[config.mk]
export PLATFORM = ihp-sg13g2
export DESIGN_NAME = vga_frame_reader
export DESIGN_NICKNAME = d
export VERILOG_FILES = /design/src/rtl/vga_pkg.sv /design/src/rtl/vga_timing_gen.sv /design/src/rtl/vga_frame_reader.sv
export SDC_FILE = /design/constraint.sdc
export NUM_CORES = 1
export LEC_CHECK = 0
export BUFFER_PORTS_ARGS = -buffer_cell sg13g2_buf_4
export CORE_MARGIN = 20
export CORE_UTILIZATION = 54
export CTS_CLUSTER_SIZE = 4
export DETAILED_ROUTE_END_ITERATION = 7
export PLACE_DENSITY = 0.82
export SLEW_MARGIN = 5
export SYNTH_ARGS = -nofsm -noshare
export SYNTH_HDL_FRONTEND = slang
export SYNTH_SLANG_ARGS = --single-unit
[constraint.sdc]
create_clock -name clk_i -period 1.6 [get_ports clk_i]
set_clock_uncertainty 0.2 [all_clocks]
set_input_delay 0 -clock clk_i [delete_from_list [all_inputs] [get_ports clk_i]]
set_output_delay 0 -clock clk_i [all_outputs]
set_load 0.05 [all_outputs]
[src/rtl/vga_pkg.sv]
// Shared VGA timing constants, colour constants and small helpers for the frame reader.
package vga_pkg;

    localparam int CNT_W = 32'd10;

    localparam int H_TOTAL      = 32'd800;
    localparam int V_TOTAL      = 32'd525;
    localparam int H_SYNC_START = 32'd656;
    localparam int H_SYNC_END   = 32'd751;
    localparam int V_SYNC_START = 32'd490;
    localparam int V_SYNC_END   = 32'd491;

    typedef logic [11:0] rgb_t;

    localparam rgb_t SAND_RGB   = 12'hFC8;
    localparam rgb_t EMPTY_RGB  = 12'h000;
    localparam rgb_t CURSOR_RGB = 12'hF00;

    function automatic logic in_window(
        input logic [CNT_W-1:0] pos,
        input logic [CNT_W-1:0] first,
        input logic [CNT_W-1:0] last
    );
        return (pos >= first) && (pos <= last);
    endfunction

endpackage

[src/rtl/vga_timing_gen.sv]
// Pixel-enable divider, raster counters, active-area/vblank decode and frame wrap pulses.
module vga_timing_gen
    import vga_pkg::*;
#(
    parameter int ACTIVE_COLUMNS = 640,
    parameter int ACTIVE_ROWS    = 480,
    parameter int H_TOTAL_P      = 800,
    parameter int V_TOTAL_P      = 525,
    parameter int PIXEL_DIV      = 4
) (
    input  logic             clk,
    input  logic             rst_n,
    output logic             tick,
    output logic [CNT_W-1:0] h_count,
    output logic [CNT_W-1:0] v_count,
    output logic             active,
    output logic             vblank,
    output logic             frame_wrap,
    output logic             wrap_pulse
);

    localparam int               DIV_W    = (PIXEL_DIV > 1) ? $clog2(PIXEL_DIV) : 1;
    localparam logic [DIV_W-1:0] DIV_LAST = DIV_W'(PIXEL_DIV - 1);
    localparam logic [DIV_W-1:0] DIV_ONE  = DIV_W'(32'd1);
    localparam logic [CNT_W-1:0] H_LAST   = CNT_W'(H_TOTAL_P - 1);
    localparam logic [CNT_W-1:0] V_LAST   = CNT_W'(V_TOTAL_P - 1);
    localparam logic [CNT_W-1:0] COL_END  = CNT_W'(ACTIVE_COLUMNS);
    localparam logic [CNT_W-1:0] ROW_END  = CNT_W'(ACTIVE_ROWS);
    localparam logic [CNT_W-1:0] CNT_ONE  = CNT_W'(32'd1);

    logic [DIV_W-1:0] div_r;
    logic [CNT_W-1:0] h_r;
    logic [CNT_W-1:0] v_r;
    logic             vblank_r;
    logic             wrap_r;
    logic [CNT_W-1:0] h_next_s;
    logic [CNT_W-1:0] v_next_s;
    logic             tick_s;
    logic             wrap_s;

    // Next raster position: counters only move on the pixel tick.
    always_comb begin
        tick_s   = (div_r == DIV_LAST);
        wrap_s   = tick_s && (h_r == H_LAST) && (v_r == V_LAST);
        h_next_s = h_r;
        v_next_s = v_r;
        if (tick_s) begin
            if (h_r == H_LAST) begin
                h_next_s = {CNT_W{1'b0}};
                if (v_r == V_LAST) begin
                    v_next_s = {CNT_W{1'b0}};
                end else begin
                    v_next_s = v_r + CNT_ONE;
                end
            end else begin
                h_next_s = h_r + CNT_ONE;
            end
        end else begin
            h_next_s = h_r;
        end
    end

    // Divider, counters, vblank level and the registered wrap marker.
    always_ff @(posedge clk or negedge rst_n) begin
        if (!rst_n) begin
            div_r    <= {DIV_W{1'b0}};
            h_r      <= {CNT_W{1'b0}};
            v_r      <= {CNT_W{1'b0}};
            vblank_r <= 1'b0;
            wrap_r   <= 1'b0;
        end else begin
            if (tick_s) begin
                div_r <= {DIV_W{1'b0}};
            end else begin
                div_r <= div_r + DIV_ONE;
            end
            h_r      <= h_next_s;
            v_r      <= v_next_s;
            vblank_r <= (v_next_s >= ROW_END);
            wrap_r   <= wrap_s;
        end
    end

    assign tick       = tick_s;
    assign h_count    = h_r;
    assign v_count    = v_r;
    assign active     = (h_r < COL_END) && (v_r < ROW_END);
    assign vblank     = vblank_r;
    assign frame_wrap = wrap_s;
    assign wrap_pulse = wrap_r;

endmodule

[src/rtl/vga_frame_reader.sv]
// VGA frame reader: raster VRAM addressing, one-pixel-delayed sync/colour stage, frame_start/vblank.
// Optional cursor overlay is compiled in with `define CURSOR_OVERLAY_EN.
module vga_frame_reader
    import vga_pkg::*;
#(
    parameter int ACTIVE_COLUMNS = 640,
    parameter int ACTIVE_ROWS    = 480,
    parameter int ADDR_WIDTH     = $clog2(ACTIVE_COLUMNS * ACTIVE_ROWS),
    parameter int DATA_WIDTH     = 1,
    parameter int H_FRONT        = 16,
    parameter int H_SYNC         = 96,
    parameter int H_BACK         = 48,
    parameter int V_FRONT        = 10,
    parameter int V_SYNC         = 2,
    parameter int V_BACK         = 33,
    parameter int PIXEL_DIV      = 4,
    parameter int READ_LATENCY   = 1
) (
    input  logic                  clk_i,
    input  logic                  reset_ni,
    input  logic [DATA_WIDTH-1:0] vram_read_data_i,
    input  logic [9:0]            cursor_x_i,
    input  logic [9:0]            cursor_y_i,
    output logic [ADDR_WIDTH-1:0] vram_read_address_o,
    output logic                  hsync_o,
    output logic                  vsync_o,
    output logic                  video_on_o,
    output logic [11:0]           rgb_o,
    output logic                  frame_start_o,
    output logic                  vblank_o
);

    localparam int H_TOTAL_C = ACTIVE_COLUMNS + H_FRONT + H_SYNC + H_BACK;
    localparam int V_TOTAL_C = ACTIVE_ROWS + V_FRONT + V_SYNC + V_BACK;

    localparam logic [CNT_W-1:0]      HS_FIRST   = CNT_W'(ACTIVE_COLUMNS + H_FRONT);
    localparam logic [CNT_W-1:0]      HS_LAST    = CNT_W'(ACTIVE_COLUMNS + H_FRONT + H_SYNC - 1);
    localparam logic [CNT_W-1:0]      VS_FIRST   = CNT_W'(ACTIVE_ROWS + V_FRONT);
    localparam logic [CNT_W-1:0]      VS_LAST    = CNT_W'(ACTIVE_ROWS + V_FRONT + V_SYNC - 1);
    localparam logic [ADDR_WIDTH-1:0] ADDR_ONE   = ADDR_WIDTH'(32'd1);
    localparam logic                  LATENCY_OK = (READ_LATENCY < PIXEL_DIV);

    logic             tick_s;
    logic [CNT_W-1:0] h_count_s;
    logic [CNT_W-1:0] v_count_s;
    logic             active_s;
    logic             vblank_s;
    logic             frame_wrap_s;
    logic             wrap_pulse_s;
    logic             cursor_hit_s;
    logic             unused_s;
    rgb_t             pixel_s;

    logic [ADDR_WIDTH-1:0] addr_r;
    logic                  hsync_r;
    logic                  vsync_r;
    logic                  video_on_r;
    rgb_t                  rgb_r;
    logic                  frame_start_r;

    vga_timing_gen #(
        .ACTIVE_COLUMNS (ACTIVE_COLUMNS),
        .ACTIVE_ROWS    (ACTIVE_ROWS),
        .H_TOTAL_P      (H_TOTAL_C),
        .V_TOTAL_P      (V_TOTAL_C),
        .PIXEL_DIV      (PIXEL_DIV)
    ) u_timing (
        .clk        (clk_i),
        .rst_n      (reset_ni),
        .tick       (tick_s),
        .h_count    (h_count_s),
        .v_count    (v_count_s),
        .active     (active_s),
        .vblank     (vblank_s),
        .frame_wrap (frame_wrap_s),
        .wrap_pulse (wrap_pulse_s)
    );

    // Raster address: counts active pixels and holds through blanking until the frame wraps.
    always_ff @(posedge clk_i or negedge reset_ni) begin
        if (!reset_ni) begin
            addr_r <= {ADDR_WIDTH{1'b0}};
        end else if (frame_wrap_s) begin
            addr_r <= {ADDR_WIDTH{1'b0}};
        end else if (tick_s && active_s) begin
            addr_r <= addr_r + ADDR_ONE;
        end else begin
            addr_r <= addr_r;
        end
    end

`ifdef CURSOR_OVERLAY_EN
    logic [CNT_W-1:0]        cursor_x_r;
    logic [CNT_W-1:0]        cursor_y_r;
    logic signed [CNT_W+1:0] dx_s;
    logic signed [CNT_W+1:0] dy_s;

    // Cursor is latched only at the frame wrap so a frame never shows two positions.
    always_ff @(posedge clk_i or negedge reset_ni) begin
        if (!reset_ni) begin
            cursor_x_r <= {CNT_W{1'b1}};
            cursor_y_r <= {CNT_W{1'b1}};
        end else if (frame_wrap_s) begin
            cursor_x_r <= cursor_x_i;
            cursor_y_r <= cursor_y_i;
        end else begin
            cursor_x_r <= cursor_x_r;
            cursor_y_r <= cursor_y_r;
        end
    end

    // 5x5 block around the latched cursor position.
    always_comb begin
        dx_s         = $signed({2'b00, h_count_s}) - $signed({2'b00, cursor_x_r});
        dy_s         = $signed({2'b00, v_count_s}) - $signed({2'b00, cursor_y_r});
        cursor_hit_s = (dx_s >= -12'sd2) && (dx_s <= 12'sd2) &&
                       (dy_s >= -12'sd2) && (dy_s <= 12'sd2);
    end

    assign unused_s = ^{vram_read_data_i, LATENCY_OK};
`else
    assign cursor_hit_s = 1'b0;
    assign unused_s     = ^{vram_read_data_i, cursor_x_i, cursor_y_i, LATENCY_OK};
`endif

    // Colour of the stage-0 pixel from the returned VRAM cell.
    always_comb begin
        pixel_s = EMPTY_RGB;
        if (!active_s) begin
            pixel_s = EMPTY_RGB;
        end else if (cursor_hit_s) begin
            pixel_s = CURSOR_RGB;
        end else if (vram_read_data_i[0]) begin
            pixel_s = SAND_RGB;
        end else begin
            pixel_s = EMPTY_RGB;
        end
    end

    // Output stage: syncs, video_on and colour all lag the address by one pixel period.
    always_ff @(posedge clk_i or negedge reset_ni) begin
        if (!reset_ni) begin
            hsync_r       <= 1'b1;
            vsync_r       <= 1'b1;
            video_on_r    <= 1'b0;
            rgb_r         <= EMPTY_RGB;
            frame_start_r <= 1'b0;
        end else begin
            frame_start_r <= wrap_pulse_s;
            if (tick_s) begin
                hsync_r    <= !in_window(h_count_s, HS_FIRST, HS_LAST);
                vsync_r    <= !in_window(v_count_s, VS_FIRST, VS_LAST);
                video_on_r <= active_s;
                rgb_r      <= pixel_s;
            end else begin
                hsync_r    <= hsync_r;
                vsync_r    <= vsync_r;
                video_on_r <= video_on_r;
                rgb_r      <= rgb_r;
            end
        end
    end

    assign vram_read_address_o = addr_r;
    assign hsync_o             = hsync_r;
    assign vsync_o             = vsync_r;
    assign video_on_o          = video_on_r;
    assign rgb_o               = rgb_r;
    assign frame_start_o       = frame_start_r;
    assign vblank_o            = vblank_s;

endmodule
[ihp-sg13g2_excerpts/config.mk]
# Some lines of ihp-sg13g2/config.mk
# The design's config.mk overrides what is set with ?=.
export DONT_USE_CELLS += \
sg13g2_lgcp_1 \
sg13g2_sighold \
sg13g2_slgcp_1 \
sg13g2_dfrbp_2
export IO_PLACER_V ?= Metal2
export IO_PLACER_H ?= Metal3
export MIN_ROUTING_LAYER    ?= Metal2
export MAX_ROUTING_LAYER    ?= Metal5
[ihp-sg13g2_excerpts/tech.lef]
# Some lines of ihp-sg13g2/lef/sg13g2_tech.lef
LAYER Metal2
  TYPE ROUTING ;
  DIRECTION VERTICAL ;
  PITCH 0.48 ;
  WIDTH 0.20 ;
END Metal2
LAYER Metal3
  TYPE ROUTING ;
  DIRECTION HORIZONTAL ;
  PITCH 0.42 ;
  WIDTH 0.20 ;
END Metal3
LAYER Metal4
  TYPE ROUTING ;
  DIRECTION VERTICAL ;
  PITCH 0.48 ;
  WIDTH 0.20 ;
END Metal4
LAYER Metal5
  TYPE ROUTING ;
  DIRECTION HORIZONTAL ;
  PITCH 0.42 ;
  WIDTH 0.20 ;
END Metal5
# Some lines of ihp-sg13g2/lef/sg13g2_stdcell.lef
SITE CoreSite
  CLASS CORE ;
  SIZE 0.48 BY 3.78 ;
END CoreSite
[ihp-sg13g2_excerpts/setRC.tcl]
# Some lines of ihp-sg13g2/setRC.tcl
# kohm/um and pF/um, for estimates until the routed wires are extracted.
set_layer_rc -layer Metal2 -resistance 2.53519E-03 -capacitance 1.69121E-04
set_layer_rc -layer Metal3 -resistance 1.54329E-03 -capacitance 1.82832E-04
set_layer_rc -layer Metal4 -resistance 6.31424E-04 -capacitance 1.66454E-04
set_layer_rc -layer Metal5 -resistance 6.84051E-04 -capacitance 8.57431E-05
set_wire_rc -signal -resistance 2.07259E-03 -capacitance 1.73072E-04
set_wire_rc -clock -resistance 2.48603E-03 -capacitance 1.44812E-04
[ihp-sg13g2_excerpts/cells.lib]
/* Excerpt of the cell library that the flow read, with its values unchanged. Cells: for some kinds
   of gate, the type with the most instances after synthesis (run 1). It also covers part of the
   worst setup path after synthesis (run 1). Delay tables are given for some arcs of that path, cut
   to the rows and columns near its slews and loads. Of an arc's conditions, only those that set its
   delay on the path are kept. Other cells, attributes and tables are omitted. */
/* ihp-sg13g2/lib/sg13g2_stdcell_typ_1p20V_25C.lib */
library (sg13g2_stdcell_typ_1p20V_25C) {
  delay_model : table_lookup;
  capacitive_load_unit (1,pf);
  leakage_power_unit : "1pW";
  time_unit : "1ns";
  voltage_unit : "1V";
  input_threshold_pct_fall : 50;
  input_threshold_pct_rise : 50;
  nom_temperature : 25;
  nom_voltage : 1.2;
  output_threshold_pct_fall : 50;
  output_threshold_pct_rise : 50;
  slew_lower_threshold_pct_fall : 20;
  slew_lower_threshold_pct_rise : 20;
  slew_upper_threshold_pct_fall : 80;
  slew_upper_threshold_pct_rise : 80;
  operating_conditions (sg13g2_stdcell_typ_1p20V_25C) {
    process : 1;
    temperature : 25;
    voltage : 1.2;
  }
  lu_table_template (TIMING_DELAY_7x7ds1) {
    variable_1 : input_net_transition;
    variable_2 : total_output_net_capacitance;
  }
  cell (sg13g2_dfrbpq_1) {
    area : 48.9888;
    cell_leakage_power : 510.516;
    pin (Q) {
      direction : "output";
      function : "IQ";
      max_capacitance : 0.3;
      timing () {
        related_pin : "CLK";
        timing_sense : non_unate;
        timing_type : rising_edge;
        cell_rise (TIMING_DELAY_7x7ds1) {
          index_1 ("0.0186, 0.0966");
          index_2 ("0.039, 0.0648");
          values ( \
            "0.264872, 0.336742", \
            "0.303134, 0.374646" \
          );
        }
      }
    }
    pin (CLK) {
      direction : "input";
      capacitance : 0.00276968;
    }
    pin (D) {
      direction : "input";
      capacitance : 0.00141962;
    }
    pin (RESET_B) {
      direction : "input";
      capacitance : 0.00508666;
    }
    ff (IQ,IQN) {
      clear : "RESET_B'";
      clocked_on : "CLK";
      next_state : "D";
    }
  }
  cell (sg13g2_nand3_1) {
    area : 9.072;
    cell_leakage_power : 87.1848;
    pin (Y) {
      direction : "output";
      function : "!(A*B*C)";
      max_capacitance : 0.3;
    }
    pin (A) {
      direction : "input";
      capacitance : 0.00287977;
    }
    pin (B) {
      direction : "input";
      capacitance : 0.00300949;
    }
    pin (C) {
      direction : "input";
      capacitance : 0.00297917;
    }
  }
  cell (sg13g2_nand4_1) {
    area : 10.8864;
    pin (Y) {
      direction : "output";
      function : "!(A*B*C*D)";
      max_capacitance : 0.3;
      timing () {
        related_pin : "D";
        timing_sense : negative_unate;
        timing_type : combinational;
        cell_fall (TIMING_DELAY_7x7ds1) {
          index_1 ("0.174, 0.3294, 0.6408");
          index_2 ("0.001, 0.0234, 0.039");
          values ( \
            "0.1265, 0.313436, 0.436884", \
            "0.15249, 0.354015, 0.480567", \
            "0.187634, 0.422377, 0.557601" \
          );
        }
      }
    }
    pin (A) {
      direction : "input";
      capacitance : 0.00287103;
    }
    pin (B) {
      direction : "input";
      capacitance : 0.00301034;
    }
    pin (C) {
      direction : "input";
      capacitance : 0.00302907;
    }
    pin (D) {
      direction : "input";
      capacitance : 0.00299934;
    }
  }
  cell (sg13g2_nor2_1) {
    area : 7.2576;
    cell_leakage_power : 82.9235;
    pin (Y) {
      direction : "output";
      function : "!(A+B)";
      max_capacitance : 0.3;
      timing () {
        related_pin : "B";
        timing_sense : negative_unate;
        timing_type : combinational;
        cell_rise (TIMING_DELAY_7x7ds1) {
          index_1 ("0.0186, 0.0966");
          index_2 ("0.001, 0.0234");
          values ( \
            "0.0354437, 0.167884", \
            "0.0583183, 0.203188" \
          );
        }
      }
    }
    pin (A) {
      direction : "input";
      capacitance : 0.00304068;
    }
    pin (B) {
      direction : "input";
      capacitance : 0.00291906;
    }
  }
  cell (sg13g2_nor4_1) {
    area : 10.8864;
    pin (Y) {
      direction : "output";
      function : "!(A+B+C+D)";
      max_capacitance : 0.3;
      timing () {
        related_pin : "A";
        timing_sense : negative_unate;
        timing_type : combinational;
        cell_rise (TIMING_DELAY_7x7ds1) {
          index_1 ("0.0966, 0.174");
          index_2 ("0.001, 0.0234");
          values ( \
            "0.141161, 0.408673", \
            "0.158012, 0.427982" \
          );
        }
      }
    }
    pin (A) {
      direction : "input";
      capacitance : 0.00298675;
    }
    pin (B) {
      direction : "input";
      capacitance : 0.003003;
    }
    pin (C) {
      direction : "input";
      capacitance : 0.00297233;
    }
    pin (D) {
      direction : "input";
      capacitance : 0.00283259;
    }
  }
  cell (sg13g2_xor2_1) {
    area : 14.5152;
    cell_leakage_power : 184.817;
    pin (X) {
      direction : "output";
      function : "(A^B)";
      max_capacitance : 0.3;
      timing () {
        related_pin : "B";
        timing_sense : positive_unate;
        timing_type : combinational;
        when : "!A";
        cell_fall (TIMING_DELAY_7x7ds1) {
          index_1 ("0.0966, 0.174, 0.3294");
          index_2 ("0.001, 0.0234");
          values ( \
            "0.112178, 0.174534", \
            "0.133433, 0.197358", \
            "0.163567, 0.230612" \
          );
        }
      }
    }
    pin (A) {
      direction : "input";
      capacitance : 0.00574527;
    }
    pin (B) {
      direction : "input";
      capacitance : 0.00513561;
    }
  }
}
After elaboration in Yosys (flattened, before gate mapping)
Index checks and enable logic that the tools add are counted.
{"block": "word_totals", "reg_bits": 59, "wordCells": 43, "input_bits": 23, "out_inout_bits": 36}
{"block": "classes", "muxes": 9, "n_lt_le_gt_ge": 7, "eq_ne": 3, "reduce_logical": 9, "addsub": 4}
{"op": "two-way mux 10 bit", "count": 4}
{"op": "two-way mux 19 bit", "count": 2}
{"op": "two-way mux 12 bit", "count": 2}
{"op": "adder 10 x 1 -> 10 bit (second input constant)", "count": 2}
{"op": "== test 10 bit (second input constant)", "count": 2}
{"op": "greater-or-equal comparator 10 x 9 -> 1 bit (second input constant)", "count": 2}
{"op": "adder 19 x 1 -> 19 bit (second input constant)", "count": 1}
{"op": "greater-or-equal comparator 10 bit (second input constant)", "count": 1}
{"op": "less-or-equal comparator 10 bit (second input constant)", "count": 1}
{"op": "less-or-equal comparator 10 x 9 -> 1 bit (second input constant)", "count": 1}
{"op": "< comparator 10 bit (second input constant)", "count": 1}
{"op": "< comparator 10 x 9 -> 1 bit (second input constant)", "count": 1}
{"op": "logical AND 1 bit", "count": 6}
{"op": "adder 2 x 1 -> 2 bit (second input constant)", "count": 1}
{"op": "== test 2 bit (second input constant)", "count": 1}
{"op": "zero test 1 bit", "count": 2}
{"op": "two-way mux 2 bit", "count": 1}
{"op": "nonzero test 2 bit", "count": 1}

Depth between registers and ports, before layout
Gate-level depths: netlist (run 1).
{"block": "logic_depth", "ltp_word": 5, "depth_mapped": 7, "ltp_nobuf": 5}

Modules after synthesis
A second synthesis (run 1) with hierarchy kept.
{"block": "unflattened", "hier_cells": 254, "area_unflattened_um2": 4369.1}
{"mod": "vga_frame_reader", "instances": 1, "seq_area_each_um2": 1175.7, "cells_per_inst": 141, "area_per_inst_um2": 2291.6}
{"mod": "vga_timing_gen", "instances": 1, "seq_area_each_um2": 1175.7, "cells_per_inst": 113, "area_per_inst_um2": 2077.5}

Worst setup path before layout (run 1)
Ideal clock, no wire load.
{"block": "synth_path", "path_type": "register -> register", "from": "register addr_r[3], in the netlist vram_read_address_o[3]", "to": "register addr_r[17], in the netlist vram_read_address_o[17]", "synth_period_minus_slack_ps": 1561, "setup_slack_ps": 39, "arrival_ps": 1238, "path_stages_with_launch": 6, "setup_time_ps": 122, "required_time_ps": 1278, "path_cell_list": "dfrbpq_1 -> nand4_1 -> nor4_1 -> nand4_1 -> xor2_1 -> nor2_1"}
{"block": "synth_between", "elab_chain_cells": 3}
{"item": "start: declaration", "line": "vga_frame_reader.sv:54", "rtl": "logic [ADDR_WIDTH-1:0] addr_r;"}
{"item": "start signal: assignment", "line": "vga_frame_reader.sv:82", "rtl": "addr_r <= {ADDR_WIDTH{1'b0}};"}
{"item": "start signal: assignment", "line": "vga_frame_reader.sv:84", "rtl": "addr_r <= {ADDR_WIDTH{1'b0}};"}
{"item": "start signal: assignment", "line": "vga_frame_reader.sv:86", "rtl": "addr_r <= addr_r + ADDR_ONE;"}
{"item": "adder 19 x 1 -> 19 bit", "line": "vga_frame_reader.sv:86"}
{"item": "two-way mux 19 bit", "line": "vga_frame_reader.sv:85", "rtl": "end else if (tick_s && active_s) begin"}
{"item": "two-way mux 19 bit", "line": "vga_frame_reader.sv:83", "rtl": "end else if (frame_wrap_s) begin"}
No other way between the ends. The select of a mux whose other input is x is not followed.
A chain may end at the register's enable or synchronous reset.

Worst setup path after layout (run 1)
{"block": "layout_path", "from": "register u_timing.div_r[1]", "to": "register u_timing.v_r[8], in the netlist u_timing.v_count[8]"}
{"block": "layout_between", "elab_chain_cells": 2}
{"item": "start: declaration", "line": "vga_timing_gen.sv:31", "rtl": "logic [DIV_W-1:0] div_r;"}
{"item": "start signal: assignment", "line": "vga_timing_gen.sv:66", "rtl": "div_r <= {DIV_W{1'b0}};"}
{"item": "start signal: assignment", "line": "vga_timing_gen.sv:73", "rtl": "div_r <= {DIV_W{1'b0}};"}
{"item": "start signal: assignment", "line": "vga_timing_gen.sv:75", "rtl": "div_r <= div_r + DIV_ONE;"}
{"item": "== test 2 bit", "line": "vga_timing_gen.sv:43", "rtl": "tick_s = (div_r == DIV_LAST);"}
{"item": "two-way mux 10 bit", "line": "vga_timing_gen.sv:47", "rtl": "if (tick_s) begin"}
{"item": "named net u_timing.v_next_s[8]", "line": "vga_timing_gen.sv:37", "rtl": "logic [CNT_W-1:0] v_next_s;"}
{"item": "end signal: assignment", "line": "vga_timing_gen.sv:68", "rtl": "v_r <= {CNT_W{1'b0}};"}
{"item": "end signal: assignment", "line": "vga_timing_gen.sv:78", "rtl": "v_r <= v_next_s;"}
{"item": "end: declaration", "line": "vga_timing_gen.sv:33", "rtl": "logic [CNT_W-1:0] v_r;"}
The timed path passes the listed nets, and every way through them passes these cells.

Cells and area after synthesis (run 1), for the excerpt's cell types
{"cell": "dfrbpq_1", "count": 48, "total_area_um2": 2351.5}
{"cell": "nor2_1", "count": 26, "total_area_um2": 188.7}
{"cell": "xor2_1", "count": 21, "total_area_um2": 304.8}
{"cell": "nand3_1", "count": 17, "total_area_um2": 154.2}
{"cell": "nand4_1", "count": 14, "total_area_um2": 152.4}
{"cell": "nor4_1", "count": 4, "total_area_um2": 43.5}
{"cell": "other types (19)", "count": 98, "total_area_um2": 954.3}
{"cell": "total", "count": 228, "total_area_um2": 4149.5}

Cell delays on the worst setup path before layout (run 1)
Ideal clock, no wire load.
{"block": "synth_path_start", "path_type": "register -> register", "launch_clk_at_ns": 0.0000}
{"cell": "dfrbpq_1", "arc": "CLK to Q", "edges": "rise to rise", "input_slew_ns": 0.0000, "output_load_pF": 0.0648, "arc_delay_ns": 0.3276}
{"cell": "nand4_1", "arc": "D to Y", "edges": "rise to fall", "input_slew_ns": 0.2688, "output_load_pF": 0.0091, "arc_delay_ns": 0.2136}
{"cell": "nor4_1", "arc": "A to Y", "edges": "fall to rise", "input_slew_ns": 0.1698, "output_load_pF": 0.0155, "arc_delay_ns": 0.3322}
{"cell": "nand4_1", "arc": "D to Y", "edges": "rise to fall", "input_slew_ns": 0.3211, "output_load_pF": 0.0050, "arc_delay_ns": 0.1874}
{"cell": "xor2_1", "arc": "B to X", "edges": "fall to fall", "input_slew_ns": 0.1280, "output_load_pF": 0.0028, "arc_delay_ns": 0.1260}
{"cell": "nor2_1", "arc": "B to Y", "edges": "fall to rise", "input_slew_ns": 0.0649, "output_load_pF": 0.0014, "arc_delay_ns": 0.0516}
{"block": "synth_capture", "arrival_ns": 1.2384, "required_time_ns": 1.2777, "setup_slack_ns": 0.0393}

==> results of run 1 <==
## cell type report
type / instances / area (µm²) / area share, %
repair buffers: 62 / 747.5 / 15.15
tie cells: 5 / 36.29 / 0.7356
inverters: 8 / 43.55 / 0.8827
clock buffers: 9 / 130.6 / 2.648
flip-flops and latches: 48 / 2351 / 47.66
multi-input cells: 154 / 1624 / 32.92
## synth_stat cells (all sizes together)
master	n	area, µm²
a21o	4	50.80
a21oi	4	36.29
a22oi	1	10.85
and2	11	99.79
and4	6	88.91
buf	17	123.4
dfrbpq	48	2351
inv	8	43.55
mux2	1	18.14
nand2	15	108.9
nand2b	2	18.14
nand3	17	154.2
nand3b	1	12.70
nand4	14	152.4
nor2	26	188.7
nor2b	1	9.072
nor3	5	59.88
nor4	4	43.55
o21ai	7	63.50
or4	1	14.52
tielo	1	7.258
xnor2	13	188.7
xor2	21	304.8
## worst max-delay path, stage by stage (launching register included)
cell and delay, ns:
dfrbpq_1 0.22, and4_2 0.22, nand4_1 0.12, buf_1 0.13, nor3_2 0.20, nand4_1 0.17
xnor2_1 0.11
## flip-flops by register name, indices dropped and copies added (netlist names)
| name | cells |
|---|---|
| frame_start_o | 1 |
| hsync_o | 1 |
| rgb_o | 1 |
| u_timing.div_r | 2 |
| u_timing.h_count | 10 |
| u_timing.v_count | 10 |
| u_timing.vblank | 1 |
| u_timing.wrap_pulse | 1 |
| video_on_o | 1 |
| vram_read_address_o | 19 |
| vsync_o | 1 |
## cell families after synthesis
| group | after synthesis |
|---|---|
| AND/OR/NAND/NOR | 103 |
| flip-flops | 48 |
| XOR/XNOR | 34 |
| buffers and inverters | 25 |
| AO/OA/AOI/OAI | 16 |
| multiplexers | 1 |
| other | 1 |
## power by group
part | internal [W] | switching, W
Combinational | 0.0000166 | 0.0000455
Clock | 0.000207 | 0.000238
Sequential | 0.00160 | 0.00000176
## final timing paths
check	from	to	slack [ns]
setup / recovery	u_timing.div_r[1]	u_timing.v_count[8]	0.10
hold / removal	u_timing.wrap_pulse	frame_start_o	0.003
setup reg to reg	u_timing.div_r[1]	u_timing.v_count[8]	0.10
hold reg to reg	u_timing.wrap_pulse	frame_start_o	0.003
max in group asynchronous	reset_ni	vram_read_address_o[0]	0.58
min in group asynchronous	reset_ni	vram_read_address_o[12]	0.15
## routing by layer
layer | track usage [%] | vias to the layer above | part of all wire, %
Metal2 | 14.32 | 733 | 54
Metal4 | 0 | 0 | 1.4
Metal5 | 0 | - | 0
Metal3 | 8.841 | 19 | 45
Metal1 | - | 921 | -
## cell usage in the layout (no fill, tap or decap), types with 7 or more instances in the layout
cell      instances
nor2_1           26
inv_1             8
o21ai_1           7
xnor2_1          13
nand3_1          17
nand4_1          14
buf_4            42
buf_1            21
nand2_1          15
dfrbpq_1         48
xor2_1           21
and2_1           11
## per-stage QoR
| step | cell area, µm² | total power (W) | worst slack, ns | hold WS (ns) | util [%] |
|---|---|---|---|---|---|
| final | 4933 | 0.002106 | 0.1016 | 0.003407 | 67.91 |
| after global routing | 4933 | 0.002160 | 0.001831 | 0.008374 | 67.91 |
| after CTS | 4917 | 0.002120 | 0.07254 | 0.006963 | 67.68 |
| after detailed placement | 4754 | 0.001678 | 0.1051 | -0.01661 | 65.43 |
| after global placement | 4754 | 0.001677 | 0.1313 | -0.02087 | 65.43 |
| after floorplan | 4179 | 0.001651 | 0.03933 | -0.1030 | - |
## timing repair
item	in CTS	in global routing
setup buffers	0	2
endpoints found under the hold margin	16	0
endpoints found under the setup margin	0	2
hold buffers	2	0
==> results.txt, run 1 <==
Cts repair resizes: 0
XOR/XNOR Fraction of Synth Area: 11.89%
Setup TNS: 0 ns
Global route overflow: 0
Well Taps: 0
I/O pin count: 59
Headroom to the max-slew limit: 89.20%
Core area: 7265 µm²
Buffers on Ports: 33
Post-synthesis compound-gate area fraction: 3.891%
Largest net degree at the start of global routing: 9
Drt pass-1 iters: 4
CP startpoint kind: flip-flop
Die area: 16300 µm²
ANT cells: 0
Die Ht: 127.7 µm
Layout Nets: 311
Setup violators final: 0
Root buffer cell: buf_4
Vias/cell: 5.850
Post-Layout Cell Count: 286
Simple-Gate Fraction of Synth Area: 22.91%
Mean Syn Cell Area: 18.20 µm²
Total length of routed wires: 6338 µm
Synth Warn #: 1
Wirelength per Cell: 22.16 µm
Vias in the first global route: 1691
GP Congestion: 0.4930
All-Layer GR Usage: 5.621%
Clock sink total: 48
Post-synthesis register bit count: 48
Peak supply drop: 2.200 mV
Sequential share of the synthesized area: 56.67%
Die span in x: 127.7 µm
Cell count after synthesis: 228
Max Cap Viol: 0
Crit Path Max Fanout: 6
RSZ-0062 raised after global routing: no
P_leak: 174.7 nW
Least-Margin Pin Slew: 0.2708 ns
CTS tree: built
Max Slew Vio Count: 0
Setup CP Type: reg -> reg
Area Overhead vs Synth: 18.89%
Mux share of post-synthesis cell area: 0.4373%
Initial antenna violation count: 0
Max frequency: 667.4 MHz
Final hold viol count: 0
DRT iter0 DRCs: 115
Longest Clk Path Bufs: 2
Final ANT Viol Nets: 0
Run status: finished clean
Tmin final: 1.498 ns
CP Data Arrival Time: 1.41 ns
Reg2Reg Depth: 6
First-pass GRT wire length: 10190 µm
Hold crit path type: reg -> reg
WL Metal2: 3410 µm
Num rows: 22
DR WL Metal4: 86 µm
Num CTS Buffers: 9
Clock latency on the worst-skew pair: 0.23 ns
Initial Utilization: 57.12%
Hold Crit Depth: 0
Total number of vias: 1673
Req. time, crit path: 1.51 ns
Share of layout cells above drive strength 1: 17.83%
Pins over their fanout limit: 0
Fill count: 340
HPWL Detailed: 4922 µm
Post-synth cell types: 25
CP Capture Type: flip-flop
Metal3 Wirelength: 2841 µm
Synth Cell Area: 4150 µm²
DP Cell Count: 273
CTS H-Tree Depth: 3
Clock slew at reported path FFs: 0.04 ns
Power Density: 426.8 nW/µm²
Main combinational cell family by area after synthesis: simple AND/OR/NAND/NOR gates
Final Cycle Share: 93.65%
DRC errors left: 0
No activity file was read; power rests on OpenSTA's default activity.
==> run 2: changes to the inputs <==
CELL_PAD_IN_SITES_DETAIL_PLACEMENT = 1   (was not set)
CELL_PAD_IN_SITES_GLOBAL_PLACEMENT = 1   (was not set)
CORE_UTILIZATION = 43   (was 54)
PLACE_DENSITY = not set   (was 0.82)
PLACE_DENSITY_LB_ADDON = 0.1   (was not set)
==> run 2 against run 1 <==
Effect of this change: sequential cell count is the same; non-clock buffer count is the same; largest cell class unchanged; largest power group unchanged; die area grew 17%; critical path depth is the same; cell count is the same; register-to-register slack is essentially flat; utilization shrank 15 points; cell area shrank 0.26%; setup slack lost 0.0076 ns; clock power grew 2%; global-route usage shrank 0.27 points; critical endpoint unchanged.
==> results.txt, run 2 (synthesis gave the netlist of run 1 again) <==
Run status: finished clean (unchanged)
HPWL Detailed: 5440 µm (was 4922 µm)
Total number of vias: 1691 (was 1673)
Pins over their fanout limit: 0 (unchanged)
Tmin final: 1.506 ns (was 1.498 ns)
Initial Utilization: 44.84% (was 57.12%)
Clock latency on the worst-skew pair: 0.23 ns (about the same)
Final hold viol count: 0 (unchanged)
Num rows: 25 (was 22)
Headroom to the max-slew limit: 88.62% (was 89.20%)
Well Taps: 0 (unchanged)
Clock slew at reported path FFs: 0.05 ns (was 0.04 ns)
Core area: 9253 µm² (was 7265 µm²)
DR WL Metal4: 30 µm (was 86 µm)
DRT iter0 DRCs: 121 (was 115)
Peak supply drop: 3.587 mV (was 2.200 mV)
Setup violators final: 0 (unchanged)
Max frequency: 664.0 MHz (was 667.4 MHz)
Max FFs per register: 19 (unchanged)
Vias in the first global route: 1792 (was 1691)
Die span in x: 138.2 µm (was 127.7 µm)
All-Layer GR Usage: 5.352% (was 5.621%)
Drt pass-1 iters: 4 (unchanged)
GP Congestion: 0.4881 (was 0.4930)
Buffers on Ports: 33 (unchanged)
CTS tree: built (unchanged)
Max Slew Vio Count: 0 (unchanged)
Longest Clk Path Bufs: 2 (unchanged)
CP Capture Type: flip-flop (unchanged)
Largest net degree at the start of global routing: 9 (unchanged)
Post-layout power: 0.002112 W (was 0.002106 W)
Root buffer cell: buf_4 (unchanged)
Max stage delay on crit path: 0.22 ns (about the same)
Final ANT Viol Nets: 0 (unchanged)
CP Cell Sequence: and4_2 -> nand4_1 -> buf_1 -> nor3_2 -> nand4_1 -> xnor2_1 (unchanged)
Layout Nets: 311 (unchanged)
CP max-delay cell: and4_2 (was dfrbpq_1)
Metal3 Wirelength: 3011 µm (was 2841 µm)
Num CTS Buffers: 9 (unchanged)
Most frequent cells in the layout: dfrbpq_1, buf_4, nor2_1, xor2_1, buf_1 (unchanged)
Share of layout cells above drive strength 1: 18.18% (was 17.83%)
Max Cap Viol: 0 (unchanged)
Power Density: 429.3 nW/µm² (was 426.8 nW/µm²)
Req. time, crit path: 1.52 ns (was 1.51 ns)
CP bufs+invs: 1 (unchanged)
CP Data Arrival Time: 1.42 ns (was 1.41 ns)
DRC errors left: 0 (unchanged)
Least-Margin Pin Slew: 0.2854 ns (was 0.2708 ns)
Reg2reg setup slack: 0.09 ns (was 0.10 ns)
Cell family with most CP delay: simple AND/OR/NAND/NOR gates (unchanged)
Most common cell after layout, fill and taps aside: dfrbpq_1 (unchanged)
P_leak: 270.0 nW (was 174.7 nW)
Area Overhead vs Synth: 18.58% (was 18.89%)
CTS H-Tree Depth: 3 (unchanged)
Final Cycle Share: 94.13% (was 93.65%)
Vias/cell: 5.913 (was 5.850)
I/O pin count: 59 (unchanged)
Die area: 19110 µm² (was 16300 µm²)
ANT cells: 0 (unchanged)
Hold crit path type: reg -> reg (unchanged)
Most frequent CP cell: nand4_1 (unchanged)
Total length of routed wires: 7086 µm (was 6338 µm)
Crit Path Max Fanout: 6 (unchanged)
WL Metal2: 4045 µm (was 3410 µm)
First-pass GRT wire length: 11490 µm (was 10190 µm)
Setup CP Type: reg -> reg (unchanged)
Initial antenna violation count: 0 (unchanged)
RSZ-0062 raised after global routing: no (unchanged)
CP startpoint kind: flip-flop (unchanged)
Setup TNS: 0 ns (unchanged)
Clock sink total: 48 (unchanged)
Global route overflow: 0 (unchanged)
Die Ht: 138.2 µm (was 127.7 µm)
Wirelength per Cell: 24.78 µm (was 22.16 µm)
[run 2: cell count changes in the layout (fill, tap and decap cells not counted)]
cell,delta
buf_2,+1
buf_8,-1
and4_1,-1
and4_2,+1
[run 2: through the flow]
step                      instances  utilization [%]  hold WS, ns  area, µm²  setup WS, ns
after floorplan                 232                -      -0.1030       4179       0.03933
after global placement          274            51.27     -0.01522       4745        0.1135
after detailed placement        274            51.27     -0.01397       4745       0.07370
after CTS                       285            53.04     0.006281       4908       0.05171
after global routing            286            53.18      0.01241       4921      0.006008
final                           286            53.18     0.001321       4921       0.09399
[run 2: power breakdown]
part / internal [W] / switching [W]
Combinational: 0.0000161 / 0.0000451
Clock: 0.000207 / 0.000246
Sequential: 0.00160 / 0.00000162
Total: 0.00182 / 0.000293
[run 2: timing repair]
item	4_1_cts	5_1_grt
endpoints found under the hold margin	18	0
hold buffers	2	0
setup endpoints to repair	0	10
resized for setup	0	3
setup buffers	0	1
[run 2: final timing paths]
path | startpoint | endpoint | cells after the start
max | u_timing.h_count[0] | u_timing.v_count[8] | 6
min | u_timing.wrap_pulse | frame_start_o | 0
max reg2reg | u_timing.h_count[0] | u_timing.v_count[8] | 6
min reg2reg | u_timing.wrap_pulse | frame_start_o | 0
max in group asynchronous | reset_ni | u_timing.h_count[0] | 4
min in group asynchronous | reset_ni | u_timing.wrap_pulse | 2
[run 2: per-layer routing]
| layer | vias to the layer above | part of all wire [%] | GRT usage [%] |
|---|---|---|---|
| Metal1 | 915 | - | - |
| Metal2 | 772 | 57 | 14.00 |
| Metal3 | 4 | 42 | 8.151 |
| Metal4 | 0 | 0.42 | 0 |
| Metal5 | - | 0 | 0 |
[run 2: area by class of cell]
type / instances / area (µm²)
fill: 606 / 4333
clock buffer: 9 / 130.6
inverter: 8 / 43.55
sequential: 48 / 2351
tie: 5 / 36.29
multi-input combinational: 154 / 1626
timing repair buffer: 62 / 733.0
==> run 3: changes to the inputs <==
ABC_AREA = 1   (was not set)
CORE_UTILIZATION = 42   (was 43)
==> run 3 against run 2 <==
Effect of this change: the run now ends with setup timing unresolved; sequential power is essentially flat; power grew 3.6%; cell count grew 28%; clock-buffer cell count grew 7; fmax shrank 6.8%; area after synthesis shrank 0.87%; first-iteration DRC count shrank 40%; utilization grew 5.0 points; non-clock buffer count grew 45; register-to-register slack lost 0.11 ns; global-route usage grew 0.38 points; via count grew 15%.
==> results.txt, run 3 <==
All-Layer GR Usage: 5.728% (was 5.352%)
Wirelength per Cell: 21.98 µm (was 24.78 µm)
Final Cycle Share: 101.0% (was 94.13%)
CTS H-Tree Depth: 3 (unchanged)
Most frequent cells in the layout: buf_1, buf_4, dfrbpq_1, inv_1, nor2_1 (was dfrbpq_1, buf_4, nor2_1, xor2_1, buf_1)
Flop pwr share: 73.0% (was 75.7%)
DRC errors left: 0 (unchanged)
Initial antenna violation count: 0 (unchanged)
Max FFs per register: 19 (unchanged)
Vias/cell: 5.312 (was 5.913)
First-pass GRT wire length: 12780 µm (was 11490 µm)
Most common cell after layout, fill and taps aside: buf_1 (was dfrbpq_1)
Post-synthesis register bit count: 48 (unchanged)
Synth Warn #: 1 (unchanged)
CP Capture Type: flip-flop (unchanged)
Post-synth cell types: 29 (was 25)
Clock slew at reported path FFs: 0.05 ns (about the same)
Die span in x: 139.0 µm (was 138.2 µm)
Setup violators final: 1 (was 0)
Buffers on Ports: 33 (unchanged)
Max frequency: 618.8 MHz (was 664.0 MHz)
RSZ-0062 raised after global routing: yes (was no)
P_leak: 237.9 nW (was 270.0 nW)
Setup ws final: -0.01592 ns (was 0.09399 ns)
Leading post-synthesis cells by cell area: dfrbpq_1, nor3_1, nor2_1 (was dfrbpq_1, xor2_1, nor2_1)
Global route overflow: 0 (unchanged)
Sw Ratio: 14.60% (was 13.85%)
Die area: 19310 µm² (was 19110 µm²)
Num rows: 25 (unchanged)
Clock sink total: 48 (unchanged)
ANT cells: 0 (unchanged)
Total length of routed wires: 8024 µm (was 7086 µm)
Power Internal: 0.001869 W (was 0.001819 W)
Net Switching: 0.0003194 W (was 0.0002926 W)
Vias in the first global route: 2125 (was 1792)
Final ANT Viol Nets: 0 (unchanged)
Core area: 9299 µm² (was 9253 µm²)
Root buffer cell: buf_4 (unchanged)
Clock latency on the worst-skew pair: 0.23 ns (about the same)
Final hold viol count: 0 (unchanged)
Least-Margin Pin Slew: 0.2203 ns (was 0.2854 ns)
Setup CP Type: reg -> reg (unchanged)
Run status: finished, violations left (was finished clean)
Post-Layout Cell Count: 365 (was 286)
Initial Utilization: 44.23% (was 44.84%)
I/O pin count: 59 (unchanged)
Max Slew Vio Count: 0 (unchanged)
CP startpoint kind: flip-flop (unchanged)
Max Cap Viol: 0 (unchanged)
DR WL Metal4: 21 µm (was 30 µm)
Headroom to the max-slew limit: 91.21% (was 88.62%)
Crit Path Max Fanout: 5 (was 6)
HPWL Detailed: 6017 µm (was 5440 µm)
CTS tree: built (unchanged)
Synth Cell Area: 4113 µm² (was 4150 µm²)
Top cell type's share of synthesized area: 57.17% (was 56.67%)
GP Congestion: 0.5060 (was 0.4881)
Yosys top cell by area: dfrbpq_1 (unchanged)
Clock share of power: 24.1% (was 21.4%)
DP Cell Count: 317 (was 274)
Area Overhead vs Synth: 31.58% (was 18.58%)
Total number of vias: 1939 (was 1691)
Most used standard cell by instance count after synthesis: dfrbpq_1 (unchanged)
Setup TNS: -0.01592 ns (was 0 ns)
Longest Clk Path Bufs: 2 (unchanged)
Mean Syn Cell Area: 16.45 µm² (was 18.20 µm²)
DRT iter0 DRCs: 72 (was 121)
Req. time, crit path: 1.50 ns (was 1.52 ns)
Gate power share: 2.8% (was 2.9%)
Well Taps: 0 (unchanged)
Cell count after synthesis: 250 (was 228)
Peak supply drop: 3.958 mV (was 3.587 mV)
Power Density: 404.3 nW/µm² (was 429.3 nW/µm²)
Hold crit path type: reg -> reg (unchanged)
Failing checks: setup timing
Pins over their fanout limit: 0 (unchanged)
Share of layout cells above drive strength 1: 25.21% (was 18.18%)
CP Data Arrival Time: 1.52 ns (was 1.42 ns)
Layout Nets: 383 (was 311)
Tmin final: 1.616 ns (was 1.506 ns)
Synth cell count leaders: dfrbpq_1, inv_1, nor2_1, nand2_1, nor3_1 (was dfrbpq_1, nor2_1, xor2_1, buf_1, nand3_1)
Metal3 Wirelength: 3519 µm (was 3011 µm)
Sequential share of the synthesized area: 57.17% (was 56.67%)
Drt pass-1 iters: 4 (unchanged)
Largest net degree at the start of global routing: 9 (unchanged)
Most used DFF post-synth: dfrbpq_1 (unchanged)
Fill count: 632 (was 606)
Die Ht: 139.0 µm (was 138.2 µm)
Num CTS Buffers: 9 (unchanged)
WL Metal2: 4483 µm (was 4045 µm)
-- run 3: cell types whose count changed in the layout (fill, tap and decap cells not counted), moves of 8 or more --
cell	change
a21oi_1	+9
buf_1	+50
inv_1	+24
nand2_2	+8
nand4_1	-9
nor2_2	+9
nor3_1	+13
xor2_1	-17
-- run 3: logic make-up (layout without fill, tap and decap cells) --
family          count (synthesis)  count (layout)  share of synthesized area [%]
xor+xnor                       12              12                          4.235
simple gates                  117             117                          25.50
other cells                     1               5                         0.1764
flops                          48              48                          57.17
compound gates                 23              23                          5.293
buf+inv                        49             160                          7.631
-- run 3: worst paths after layout --
| check | startpoint | to | slack [ns] | cells past startpoint |
|---|---|---|---|---|
| min in group asynchronous | reset_ni | vram_read_address_o[15] | 0.15 | 2 |
| hold / removal | u_timing.wrap_pulse | frame_start_o | 0.0006 | 0 |
| setup / recovery | u_timing.h_count[9] | vram_read_address_o[5] | -0.02 | 13 |
| hold reg to reg | u_timing.wrap_pulse | frame_start_o | 0.0006 | 0 |
| setup reg to reg | u_timing.h_count[9] | vram_read_address_o[5] | -0.02 | 13 |
| max in group asynchronous | reset_ni | vram_read_address_o[7] | 0.58 | 4 |
-- run 3: layout make-up --
type                       instances  area (µm²)  area share, %
timing repair buffer             107        1065          19.68
clock buffer                      16       181.4          3.352
tie                                5       36.29         0.6705
inverter                          37       214.1          3.956
multi-input combinational        152        1553          28.70
sequential                        48        2362          43.65
-- run 3: timing repair --
item | 4_1_cts | 5_1_grt
setup buffers | 22 | 9
endpoints found under the hold margin | 14 | 0
resized for setup | 6 | 23
pin swaps | 7 | 16
endpoints found under the setup margin | 5 | 25
hold buffers | 2 | 0
-- run 3: power by group through the flow --
| stage | clock network, W | logic (W) | registers [W] |
|---|---|---|---|
| 2_1_floorplan | 0 | 0.0000300 | 0.00162 |
| 3_3_place_gp | 0 | 0.0000595 | 0.00162 |
| 3_5_place_dp | 0 | 0.0000598 | 0.00162 |
| 4_1_cts | 0.000543 | 0.0000631 | 0.00160 |
| 5_1_grt | 0.000589 | 0.0000668 | 0.00159 |
| 6_report | 0.000528 | 0.0000623 | 0.00160 |
-- run 3: critical path, stage by stage, from the launching register on --
cell and delay, ns:
dfrbpq_2 0.21, nand2_1 0.06, inv_1 0.05, nand3_1 0.11, nor3_2 0.11, buf_2 0.11
buf_1 0.08, nand2_2 0.07, nand2_2 0.08, buf_1 0.09, buf_1 0.09, and3_1 0.13
nor2_1 0.04, nor3_1 0.07
-- run 3: stage by stage --
stage               worst slack [ns]  hold slack, ns  utilization (%)  area (µm²)  total power (W)
finish                      -0.01592       0.0006380            58.20        5412         0.002188
global route                 -0.1710        0.007581            58.20        5412         0.002250
CTS                        -0.009116        0.003363            56.37        5242         0.002203
detailed placement          -0.01635        -0.01869            52.06        4841         0.001679
global placement             0.01755        -0.03198            52.06        4841         0.001679
floorplan                    0.02115         -0.1030                -        4148         0.001652
-- run 3: metal layers --
layer   up-vias  part of all wire, %  GRT usage [%]
Metal1     1058                    -              -
Metal2      873                   56          14.09
Metal4        0                 0.26              0
Metal5        -                    0              0
Metal3        8                   44          9.378
